$ cat config.mk
export PLATFORM = ihp-sg13g2
export DESIGN_NAME = fpu_arbiter
export DESIGN_NICKNAME = d
export VERILOG_FILES = /design/src/rtl/fpu_arbiter.sv
export SDC_FILE = /design/constraint.sdc
export NUM_CORES = 1
export LEC_CHECK = 0
export BUFFER_PORTS_ARGS = -buffer_cell sg13g2_buf_2
export CAP_MARGIN = 15
export CORE_MARGIN = 20
export CORE_UTILIZATION = 50
export DETAILED_ROUTE_END_ITERATION = 6
export GPL_TIMING_DRIVEN = 0
export PLACE_DENSITY = 0.94
export SYNTH_ARGS = -nofsm -noshare
export SYNTH_HDL_FRONTEND = slang
export SYNTH_SLANG_ARGS = --single-unit
export TNS_END_PERCENT = 100
$ cat constraint.sdc
create_clock -name clk -period 1.75 [get_ports clk]
set_input_delay 0.35 -clock clk [delete_from_list [all_inputs] [get_ports clk]]
set_output_delay 0.35 -clock clk [all_outputs]
set_load 0.005 [all_outputs]
$ cat src/rtl/fpu_arbiter.sv
// Purpose: round-robin share of one pipelined, non-stalling FPU among NUM_REQ requesters, with results routed back by tag.
// Latency: grant is combinational; issue to the FPU is registered (+1); the response arrives FPU_LATENCY cycles after issue.
// Backpressure: req_ready grants one requester per cycle; the FPU and the responses take no backpressure (resp_valid is a strobe).
//
// Ports:
//   clk, rst_n                                      clock, async active-low reset
//   req_valid/req_ready                             per-requester handshake (ready is a one-hot grant)
//   req_operand_a/b, req_operation                  packed per-requester operands, requester i at [i*W +: W]
//   resp_valid, resp_result, resp_exception         per-requester result strobe plus shared result bus
//   fpu_valid_in, fpu_operand_a/b, fpu_operation    registered FPU issue port
//   fpu_valid_out, fpu_result, fpu_exception        FPU result port
//   busy, proto_err                                 activity indicator, sticky tag/FPU disagreement flag
module fpu_arbiter #(
    parameter int NUM_REQ     = 4,
    parameter int DATA_W      = 32,
    parameter int FPU_LATENCY = 2,
    localparam int ID_W       = $clog2(NUM_REQ)
) (
    input  logic                      clk,
    input  logic                      rst_n,
    input  logic [NUM_REQ-1:0]        req_valid,
    output logic [NUM_REQ-1:0]        req_ready,
    input  logic [NUM_REQ*DATA_W-1:0] req_operand_a,
    input  logic [NUM_REQ*DATA_W-1:0] req_operand_b,
    input  logic [NUM_REQ*3-1:0]      req_operation,
    output logic [NUM_REQ-1:0]        resp_valid,
    output logic [DATA_W-1:0]         resp_result,
    output logic                      resp_exception,
    output logic                      fpu_valid_in,
    output logic [DATA_W-1:0]         fpu_operand_a,
    output logic [DATA_W-1:0]         fpu_operand_b,
    output logic [2:0]                fpu_operation,
    input  logic                      fpu_valid_out,
    input  logic [DATA_W-1:0]         fpu_result,
    input  logic                      fpu_exception,
    output logic                      busy,
    output logic                      proto_err
);

    typedef struct packed {
        logic            vld;
        logic [ID_W-1:0] id;
    } tag_t;

    logic [ID_W-1:0] rr_ptr;
    logic [ID_W-1:0] winner;
    logic [ID_W-1:0] scan_id;
    logic            found;
    logic            transfer;
    int              scan_idx;

    // One extra stage over the FPU latency covers the issue register.
    tag_t tag_q [FPU_LATENCY+1];
    tag_t tail;

    // Round-robin scan starting at rr_ptr; first pending requester wins.
    always_comb begin
        winner   = '0;
        found    = 1'b0;
        scan_idx = 0;
        scan_id  = '0;
        for (int k = 0; k < NUM_REQ; k++) begin
            scan_idx = (int'(rr_ptr) + k) % NUM_REQ;
            scan_id  = ID_W'(scan_idx);
            if (!found && req_valid[scan_id]) begin
                found  = 1'b1;
                winner = scan_id;
            end
        end
    end

    // Grants are suppressed while reset is held so nothing is accepted that would be dropped.
    assign transfer = found & rst_n;

    always_comb begin
        req_ready = '0;
        if (transfer) begin
            req_ready[winner] = 1'b1;
        end
    end

    always_ff @(posedge clk or negedge rst_n) begin
        if (!rst_n) begin
            rr_ptr <= '0;
        end else if (transfer) begin
            rr_ptr <= (winner == ID_W'(NUM_REQ - 1)) ? '0 : winner + 1'b1;
        end
    end

    // Operand registers only load on a transfer so the FPU inputs stay quiet when idle.
    always_ff @(posedge clk or negedge rst_n) begin
        if (!rst_n) begin
            fpu_valid_in  <= 1'b0;
            fpu_operand_a <= '0;
            fpu_operand_b <= '0;
            fpu_operation <= '0;
        end else begin
            fpu_valid_in <= transfer;
            if (transfer) begin
                fpu_operand_a <= req_operand_a[winner*DATA_W +: DATA_W];
                fpu_operand_b <= req_operand_b[winner*DATA_W +: DATA_W];
                fpu_operation <= req_operation[winner*3 +: 3];
            end
        end
    end

    always_ff @(posedge clk or negedge rst_n) begin
        if (!rst_n) begin
            for (int k = 0; k <= FPU_LATENCY; k++) begin
                tag_q[k] <= '0;
            end
        end else begin
            tag_q[0] <= {transfer, winner};
            for (int k = 1; k <= FPU_LATENCY; k++) begin
                tag_q[k] <= tag_q[k-1];
            end
        end
    end

    assign tail = tag_q[FPU_LATENCY];

    // Requiring both strobes means a tag/FPU disagreement never produces a response.
    always_comb begin
        resp_valid = '0;
        for (int i = 0; i < NUM_REQ; i++) begin
            resp_valid[i] = fpu_valid_out & tail.vld & (tail.id == ID_W'(i));
        end
    end

    assign resp_result    = fpu_result;
    assign resp_exception = fpu_exception;

    always_comb begin
        busy = fpu_valid_in;
        for (int k = 0; k <= FPU_LATENCY; k++) begin
            busy = busy | tag_q[k].vld;
        end
    end

    always_ff @(posedge clk or negedge rst_n) begin
        if (!rst_n) begin
            proto_err <= 1'b0;
        end else if (fpu_valid_out != tail.vld) begin
            proto_err <= 1'b1;
        end
    end

endmodule
=== Yosys cells after proc, flatten, opt, wreduce, memory -nomap -nowiden ===
Index checks and enable logic that the tools add are counted.

* Bits in registers: 79
* Bits of input ports: 308
* Output and inout port bits: 111
* Word-level logic and storage cells: 66

* $add $sub $neg: 4
* Multiply operators: 1
* $lt $le $gt $ge: 6
* Equal/unequal tests: 5
* Shifts and indexed selects: 3
* Mux-type cells: 20
* Bitwise gates (word level): 8
* Reductions and logical operators: 8

{| class="wikitable"
|+ Operators with widths
! operator !! count
|-
| 128-bit by 8-bit variable part select with 32-bit output || 2
|-
| 2-bit by 3-bit < comparator with 1-bit output, second input constant || 5
|-
| 12-bit by 5-bit variable part select with 3-bit output || 1
|-
| 2-bit 2-to-1 mux || 5
|-
| 1-bit 2-to-1 mux || 9
|-
| 1-bit binary-select mux with 2-bit select || 4
|-
| 1-bit bitwise AND || 6
|-
| 2-bit == test, second input constant || 3
|-
| 2-bit by 1-bit adder with 2-bit output, second input constant || 2
|-
| 2-bit adder, second input constant || 2
|-
| 1-bit logical AND || 4
|-
| 2-bit by 2-bit multiplier with 4-bit output, second input constant || 1
|-
| 4-bit 2-to-1 mux || 1
|-
| 1-bit zero test || 3
|-
| 1-bit demux with 2-bit select || 1
|-
| 2-bit by 1-bit == test with 1-bit output, second input constant || 1
|-
| 2-bit by 1-bit greater-or-equal comparator with 1-bit output, second input constant || 1
|-
| 2-bit zero test || 1
|-
| 1-bit OR || 2
|-
| 1-bit != test || 1
|}

=== Longest topological paths before layout ===
Gate-level depths: netlist of run 1.

* Depth after elaboration: 17
* Depth in mapped cells: 9
* Gate-level depth less buffers: 6

=== Worst setup path after synthesis of run 1 ===
OpenSTA, ideal clock, no wires.

* Kind: input port to output port
* From: input port req_valid[0]
* To: output port req_ready[1]
* Arrival: 998 ps
* Required time: 1400 ps
* Setup slack: 402 ps
* Stages on the path: 6
* Buffers on the path: 3
* Cells stage by stage: buf_8 -> or2_1 -> a221oi_1 -> buf_1 -> buf_4 -> and2_1

* Word-level cells in the longest chain between the ends: 17
* Elaborated cells between the ends (all ways): 29
* Classes of those cells: order compare: 2; mux: 19; bitwise: 1; reduce/logical: 7

{| class="wikitable"
|+ RTL lines
! item !! RTL line !! text
|-
| start: declaration || 21 || <nowiki>input logic [NUM_REQ-1:0] req_valid,</nowiki>
|-
| 1-bit binary-select mux with 2-bit select || 65 || <nowiki>if (!found && req_valid[scan_id]) begin</nowiki>
|-
| 1-bit 2-to-1 mux (not written as such) || 65 ||
|-
| 1-bit 2-to-1 mux || 65 ||
|-
| 1-bit zero test || 65 ||
|-
| 1-bit logical AND || 65 ||
|-
| 1-bit 2-to-1 mux || 65 ||
|-
| 1-bit zero test || 65 ||
|-
| 1-bit logical AND || 65 ||
|-
| 1-bit 2-to-1 mux || 65 ||
|-
| 1-bit zero test || 65 ||
|-
| 1-bit logical AND || 65 ||
|-
| 2-bit 2-to-1 mux || 65 ||
|-
| 2-bit by 3-bit < comparator with 1-bit output (not written as such) / 2-bit by 1-bit greater-or-equal comparator with 1-bit output (equally long branches) || 78 || <nowiki>req_ready[winner] = 1'b1;</nowiki>
|-
| 1-bit logical AND (not written as such) || 78 ||
|-
| 1-bit 2-to-1 mux (not written as such) || 78 ||
|-
| 1-bit demux with 2-bit select || 78 ||
|-
| 4-bit 2-to-1 mux * || 77 || <nowiki>if (transfer) begin</nowiki>
|-
| end: declaration || 22 || <nowiki>output logic [NUM_REQ-1:0] req_ready,</nowiki>
|}

Every way passes the cells marked *; elsewhere a longest branch is shown, timed or not. The select of a mux whose other input is x is not followed.

=== Worst setup path after layout of run 1 ===
* From: input port req_valid[2]
* To: output port req_ready[3]

* Elaborated cells between the ends (all ways): 29
* Classes of those cells: order compare: 2; mux: 19; bitwise: 1; reduce/logical: 7

{| class="wikitable"
|+ RTL lines
! item !! RTL line !! text
|-
| 1-bit binary-select mux with 2-bit select || 65 ||
|-
| 1-bit 2-to-1 mux (not written as such) || 65 ||
|-
| 1-bit 2-to-1 mux || 65 ||
|-
| 1-bit zero test || 65 ||
|-
| 1-bit logical AND || 65 ||
|-
| 1-bit 2-to-1 mux || 65 ||
|-
| 1-bit zero test || 65 ||
|-
| 1-bit logical AND || 65 ||
|-
| 1-bit 2-to-1 mux || 65 ||
|-
| 1-bit zero test || 65 ||
|-
| 1-bit logical AND || 65 ||
|-
| 1-bit 2-to-1 mux * || 65 ||
|-
| 1-bit bitwise AND * || 73 || <nowiki>assign transfer = found & rst_n;</nowiki>
|-
| via transfer || 49 || <nowiki>logic transfer;</nowiki>
|-
| 4-bit 2-to-1 mux * || 77 ||
|}

Mark *: on every way through the listed nets, which the timed path passes. The rest lies on a longest branch. The select of a mux whose other input is x is not followed.

==> summary.md, run 1 <==
| Metric | Value |
|---|---|
| Final Max Slew Viols | 0 |
| Mean post-synth cell area | 13.9 um2 |
| Type of destination of the critical path | output pin |
| Net switching fraction of the power | 25.3% |
| Worst Hold Launch | tag_q[7]$_DFF_PN0_ |
| ANT nets after route | 0 |
| Maximum number of pins on one net before global-route repair | 17 |
| Power Dens Cells | 455 mW/mm2 |
| Cell internal pwr | 0.00542 W |
| Metal3 wire length | 18700 um |
| Number of global-route vias before repair | 7417 |
| Setup violators final | 0 |
| Logic pwr share | 30.8% |
| Main area contributors after synthesis | sg13g2_dfrbpq_1, sg13g2_a21oi_1, sg13g2_mux2_1 |
| Post-route DRC violation count | 0 |
| Number of clock buffers inserted by TritonCTS | 17 |
| Weighted congestion at the end of routability-driven global placement | 0.653 |
| Initial DRC Count | 562 |
| Post-route clock skew | 3.95 ps |
| Synth Cell Area | 0.0109 mm2 |
| RSZ-0062 raised after global routing | yes |
| Initial antenna violation count | 0 |
| Final number of hold-violating endpoints | 0 |
| Deepest clock path buffer count | 2 |
| Clock Tree Root | sg13g2_buf_8 |
| Total half-perimeter wirelength after legalization and detailed placement | 34100 um |
| Top flip-flop cell by instance count after synthesis | sg13g2_dfrbpq_1 |
| Average vias per placed instance | 5.85 |
| Top-area cell type share of the netlist area | 35.4% |
| Fin crit period | 1690 ps |
| Detail-routed net length per standard cell | 31.7 um |
| Max Fclk | 592 MHz |
| Total routing usage reported by global routing | 14.8% |
| Port Buffers | 382 |
| CTS clk-pin slew, worst paths | 30 ps |
| Slew at the pin with the worst max-slew slack | 260 ps |
| Area of the die | 0.0353 mm2 |
| Leading area contributor after synthesis | sg13g2_dfrbpq_1 |
| Pins over their fanout limit | 1 |
| First-pass GRT wire length | 58100 um |
| Metal2 Wirelength | 19500 um |
| Total inserted antenna cells | 0 |
| Cell with the most instances after synthesis | sg13g2_a21oi_1 |
| Worst hold-check path type | register to register |
| Critical path startpoint | req_valid[2] |
| Post-Syn Instances | 785 |
| Die W | 188 um |
| Proportion of synthesized chip area in sequential cells | 35.4% |
| Clock share of power | 27.5% |
| Sequential cell fraction of total power | 41.8% |
| Nets@finish | 1577 |
| Overflow left after global routing | 0 |
| N_taps | 0 |
| Cell row count | 38 |
| CTS HTree Levels | 4 |
| Violations in the final reports | max-fanout violations |
| Wire length on Metal4 | 2000 um |
| CP Data Arrival Time | 1340 ps |
| CP Max Fanout | 8 |
| Number of iterations in the first detailed-routing pass | 5 |
| Post-Place Cells | 1245 |
| Detailed-route via count | 7415 |
| Die height | 188 um |
| Number of sinks handled by clock tree synthesis | 79 |
| Total nets after synthesis | 1093 |
| Reg-to-Reg Start | rr_ptr[1]$_DFFE_PN0P_ |
| CP Data Required Time | 1400 ps |
| Outcome | finished, violations left |
| Ratio of cells with drive above 1 in the final layout | 36.4% |
| Leakage power | 456 nW |
| Clock latency at the later pin of the worst-skew pair | 290 ps |
| Register-to-Register Path Depth | 12 |
| Floorplan Core Area | 0.0212 mm2 |
| Total length of routed wires | 40200 um |
| Worst vdd ir | 14800 uV |
| Non-filler instance count after layout | 1268 |
| Ranking of synthesized cells by instance count | sg13g2_a21oi_1, sg13g2_nor2_1, sg13g2_dfrbpq_1 |
| Count of pins on the block boundary | 419 |
| Core Util, Final | 75.4% |
| Warning count from the yosys run | 1 |
| Worst slew margin relative to its limit | 89.6% |
| Total of flip-flops plus latches after synthesis | 79 |
| Count of different cell masters after synthesis | 25 |
| Reg2Reg Setup Slack | 110 ps |
| Cell count of the worst hold path | 0 |
| Sort of element at the start of the critical path | input pin |
| Critical path class | input pin to output pin |
| Hold Path End | tag_q[4]$_DFF_PN0_ |
| Share of the clock period used by the worst path | 96.6% |
| Endpoint of the worst register-to-register path | fpu_operand_a[3]$_DFFE_PN0P_ |
| Net load switching power | 0.00184 W |
| Area growth, synth to finish | 46.1% |
| TritonCTS clock tree | done |
| Starting density of the core | 51.6% |
| Number of max-cap violations | 0 |
[flip-flops by register name, summed over array words and instances, names as in the netlist]
signal         cells
fpu_operand_a     32
fpu_operand_b     32
tag_q              9
fpu_operation      3
rr_ptr             2
proto_err          1
[stage by stage]
step | setup slack [ps] | hold WS, ps | area, um2 | TNS, ps | total power, W
finish | 59.5 | 191 | 16000 | 0 | 0.00726
global route | -0.917 | 192 | 16000 | -0.917 | 0.00754
CTS | -2.48 | 192 | 15900 | -2.48 | 0.00722
detailed placement | -676 | 184 | 15000 | -28240 | 0.00518
global placement | -598 | 184 | 14400 | -28050 | 0.00502
floorplan | 402 | 184 | 10900 | 0 | 0.00419
[final cells by class]
class,instances,area [um2]
multi-input cells,597,6000
plain buffers,99,1010
flip-flops and latches,79,3870
inverters,8,52.6
fillers,975,5200
clock buffers,17,749
repair buffers,467,4270
clock inverters,1,5.44
[cells in the final DEF (no fill, tap or decap), types with 2 or more instances in the layout]
cell / n
sg13g2_buf_2: 404
sg13g2_a21oi_1: 177
sg13g2_nor2_1: 139
sg13g2_buf_1: 129
sg13g2_dfrbpq_1: 78
sg13g2_a21o_1: 70
sg13g2_mux2_1: 67
sg13g2_o21ai_1: 45
sg13g2_nand2_1: 42
sg13g2_nand2b_1: 32
sg13g2_buf_4: 20
sg13g2_buf_16: 20
sg13g2_buf_8: 10
sg13g2_inv_1: 6
sg13g2_nor2b_1: 4
sg13g2_or2_1: 4
sg13g2_and2_1: 3
sg13g2_nor3_1: 3
sg13g2_inv_2: 2
sg13g2_nand3_1: 2
sg13g2_a221oi_1: 2
sg13g2_a21oi_2: 2
[worst max-delay path, cell delays in order]
cell             delay, ps
sg13g2_buf_2            70
sg13g2_buf_8            70
sg13g2_buf_8            80
sg13g2_nor4_2          110
sg13g2_nand2b_2        140
sg13g2_buf_16           90
sg13g2_inv_4            40
sg13g2_buf_16           80
sg13g2_buf_8            80
sg13g2_buf_8            80
sg13g2_and3_1           70
sg13g2_buf_2            90
[power by group through the flow]
stage / sequential [W] / combinational (W) / clock (W)
6_report: 0.00303 / 0.00223 / 0.00199
5_1_grt: 0.00305 / 0.00241 / 0.00207
4_1_cts: 0.00303 / 0.00218 / 0.00201
3_5_place_dp: 0.00304 / 0.00214 / 0
3_3_place_gp: 0.00303 / 0.00198 / 0
2_1_floorplan: 0.00303 / 0.00116 / 0
[metal layers]
layer | share of wire, % | GRT usage, %
Metal2 | 48 | 35.6
Metal3 | 47 | 24.2
Metal4 | 5.0 | 0.528
Metal5 | 0.020 | 0
[worst max path at each step]
stage | end | slack (ps) | depth (start not counted)
floorplan | req_ready[1] | 400 | 6
global placement | req_ready[3] | -600 | 7
detailed placement | req_ready[3] | -680 | 12
CTS | req_ready[3] | -2 | 13
global route | req_ready[3] | -0.9 | 12
finish | req_ready[3] | 60 | 12
[kinds of logic after synthesis]
kind of cell,synth area share (%)
AOI/OAI and AO/OA,27.1
DFF,35.4
buffers and inverters,9.80
and+or+nand+nor,16.5
muxes,11.1
[timing repair]
item,CTS,global route
endpoints found under the setup margin,50,27
pin swaps,1,3
hold buffers,0,0
resized for setup,29,16
setup buffers,3,6
Note: power is estimated with default switching activity, not from simulation.
==> run 2: changes to the inputs <==
--- a/config.mk
+++ b/config.mk
@@ -11,7 +11,7 @@
 export CORE_UTILIZATION = 50
 export DETAILED_ROUTE_END_ITERATION = 6
 export GPL_TIMING_DRIVEN = 0
-export PLACE_DENSITY = 0.94
+export PLACE_DENSITY_LB_ADDON = 0.1
 export SYNTH_ARGS = -nofsm -noshare
 export SYNTH_HDL_FRONTEND = slang
 export SYNTH_SLANG_ARGS = --single-unit
==> summary.md, run 2 (synthesis results as in run 1) <==
| Metric | Value |
|---|---|
| Total length of routed wires | 38400 um (-4.3%) |
| Critical path class | input pin to output pin |
| Pins over their fanout limit | 1 (unchanged) |
| Count of pins on the block boundary | 419 (unchanged) |
| CP Max Fanout | 8 (unchanged) |
| Maximum number of pins on one net before global-route repair | 17 (unchanged) |
| CP Data Arrival Time | 1360 ps (+20 ps) |
| Number of clock buffers inserted by TritonCTS | 17 (unchanged) |
| Number of sinks handled by clock tree synthesis | 79 (unchanged) |
| Leakage power | 451 nW (-0.94%) |
| Cell row count | 38 (unchanged) |
| Most common library cell in the layout ignoring fill and taps | sg13g2_buf_2 |
| CTS HTree Levels | 4 (unchanged) |
| Initial DRC Count | 449 (-20%) |
| CTS clk-pin slew, worst paths | 30 ps (about the same) |
| Detailed-route via count | 7132 (-3.8%) |
| Number of max-cap violations | 0 (unchanged) |
| TritonCTS clock tree | done |
| N_taps | 0 (unchanged) |
| Hold Slack | 194 ps (+2.85 ps) |
| Ratio of cells with drive above 1 in the final layout | 36.5% (+0.079 points) |
| Power Dens Cells | 451 mW/mm2 (-0.87%) |
| Worst hold-check path type | register to register |
| Worst slack, placed | -926 ps (-249 ps) |
| Average vias per placed instance | 5.62 (-3.8%) |
| Floorplan Core Area | 0.0212 mm2 (unchanged) |
| Number of global-route vias before repair | 7157 (-3.5%) |
| First-pass GRT wire length | 55100 um (-5.3%) |
| Die W | 188 um (unchanged) |
| Net switching fraction of the power | 24.7% (-0.60 points) |
| Violations in the final reports | max-fanout violations |
| CP Cell Sequence | buf_8 > buf_1 > nor2b_1 > o21ai_1 > buf_2 > buf_1 > buf_2 > and3_1 > buf_2 |
| Initial antenna violation count | 0 (unchanged) |
| Post-route DRC violation count | 0 (unchanged) |
| Highest-count cells in the layout ignoring fill and taps | sg13g2_buf_2, sg13g2_a21oi_1, sg13g2_nor2_1 |
| Core Util, Final | 75.4% (about the same) |
| ANT nets after route | 0 (unchanged) |
| Share of the clock period used by the worst path | 97.7% (+1.1 points) |
| Max Fclk | 585 MHz (-1.1%) |
| Slowest library cell on the worst path | sg13g2_buf_2 |
| Total half-perimeter wirelength after legalization and detailed placement | 32400 um (-5.1%) |
| Clock Tree Root | sg13g2_buf_8 |
| Area growth, synth to finish | 46.2% (about the same) |
| Clock latency at the later pin of the worst-skew pair | 290 ps (about the same) |
| Critical path buffers and inverters | 6 (-3) |
| Area of the die | 0.0353 mm2 (unchanged) |
| Final Max Slew Viols | 0 (unchanged) |
| Starting density of the core | 51.6% (unchanged) |
| Worst path top cell family by delay | buffers and inverters |
| Deepest clock path buffer count | 2 (unchanged) |
| Most common cell type on the critical path | sg13g2_buf_2 |
| Slowest Stage Delay on Critical Path | 140 ps (about the same) |
| Largest registers | fpu_operand_a x32, fpu_operand_b x32, tag_q x9 |
| Fin crit period | 1710 ps (+19.4 ps) |
| Final number of hold-violating endpoints | 0 (unchanged) |
| Worst setup slack after layout | 40.1 ps (-19.4 ps) |
| Net load switching power | 0.00178 W (-3.2%) |
| Logic pwr share | 30.4% (-0.4 points) |
| CP Data Required Time | 1400 ps (about the same) |
| Overflow left after global routing | 0 (unchanged) |
| Post-route clock skew | 8.16 ps (+4.21 ps) |
| Sequential cell fraction of total power | 42.0% (+0.2 points) |
| Total inserted antenna cells | 0 (unchanged) |
| Nets@finish | 1577 (unchanged) |
| Weighted congestion at the end of routability-driven global placement | 0.651 (-0.32%) |
| Cell internal pwr | 0.00542 W (about the same) |
| Worst slew margin relative to its limit | 89.6% (about the same) |
| Number of iterations in the first detailed-routing pass | 4 (-1) |
| Outcome | finished, violations left |
| Slew at the pin with the worst max-slew slack | 262 ps (+1.76 ps) |
| Type of destination of the critical path | output pin |
| Worst vdd ir | 25100 uV (+69%) |
| Sort of element at the start of the critical path | input pin |
| Total routing usage reported by global routing | 14.0% (-0.74 points) |
| Detail-routed net length per standard cell | 30.3 um (-4.3%) |
| Die height | 188 um (unchanged) |
| Port Buffers | 382 (unchanged) |
| Setup violators final | 0 (unchanged) |
| Clock share of power | 27.6% (about the same) |
run 2: cell types whose count changed in the layout (fill, tap and decap cells not counted):
| cell | before | now |
|---|---|---|
| sg13g2_buf_2 | 404 | 402 |
| sg13g2_buf_4 | 20 | 22 |
| sg13g2_buf_8 | 10 | 12 |
| sg13g2_buf_1 | 129 | 128 |
| sg13g2_buf_16 | 20 | 19 |
| sg13g2_dfrbpq_1 | 78 | 79 |
| sg13g2_dfrbpq_2 | 1 | 0 |
| sg13g2_nor2b_1 | 4 | 3 |
| sg13g2_nor2b_2 | 0 | 1 |
run 2: worst paths after layout:
| kind | endpoint | slack, ps | start | cells after the start |
|---|---|---|---|---|
| max | req_ready[3] | 40 | req_valid[0] | 9 |
| min | tag_q[3]$_DFF_PN0_ | 190 | tag_q[6]$_DFF_PN0_ | 0 |
| max reg2reg | fpu_operand_a[2]$_DFFE_PN0P_ | 110 | rr_ptr[1]$_DFFE_PN0P_ | 12 |
| min reg2reg | tag_q[3]$_DFF_PN0_ | 190 | tag_q[6]$_DFF_PN0_ | 0 |
| max in group asynchronous | fpu_operand_b[2]$_DFFE_PN0P_ | 690 | rst_n | 4 |
| min in group asynchronous | fpu_operation[2]$_DFFE_PN0P_ | 360 | rst_n | 2 |
run 2: area by class of cell:
class,instances,area (um2)
flip-flops and latches,79,3870
fillers,1032,5200
repair buffers,468,4290
plain buffers,98,1010
clock buffers,17,749
multi-input cells,597,6000
clock inverters,1,5.44
inverters,8,52.6
run 2: routing by layer:
metal	wire length (um)	GRT usage (%)	up-vias
Metal3	17100	22.4	207
Metal1	-	-	3690
Metal4	1250	0.0629	2
Metal5	2	0	-
Metal2	20100	35.1	3233
run 2: worst register-to-register path, stage delays in order (launching register included):
cell,delay [ps]
sg13g2_dfrbpq_1,200
sg13g2_buf_8,80
sg13g2_buf_2,110
sg13g2_nor2b_2,130
sg13g2_nand2_1,70
sg13g2_nand3_1,50
sg13g2_buf_4,130
sg13g2_buf_8,90
sg13g2_buf_4,130
sg13g2_buf_16,90
sg13g2_buf_4,120
sg13g2_mux2_1,190
sg13g2_a21o_1,110
run 2: metrics by stage:
stage / instance area, um2 / instances / power, W / TNS (ps)
floorplan: 10900 / 785 / 0.00419 / 0
global placement: 14400 / 1167 / 0.00502 / -27020
detailed placement: 15000 / 1245 / 0.00515 / -47750
CTS: 15900 / 1265 / 0.00719 / 0
global route: 16000 / 1268 / 0.00750 / -20.2
finish: 16000 / 1268 / 0.00720 / 0
run 2: repair_timing:
item / CTS / global route
setup endpoints to repair: 71 / 28
setup buffers: 4 / 5
pin swaps: 2 / 1
resized for setup: 30 / 16
hold buffers: 0 / 0
run 2: power by group through the flow:
stage,sequential (W),clock [W],combinational [W]
floorplan,0.00303,0,0.00116
global route,0.00305,0.00207,0.00238
finish,0.00302,0.00198,0.00219
global placement,0.00303,0,0.00199
detailed placement,0.00304,0,0.00211
CTS,0.00302,0.00201,0.00216
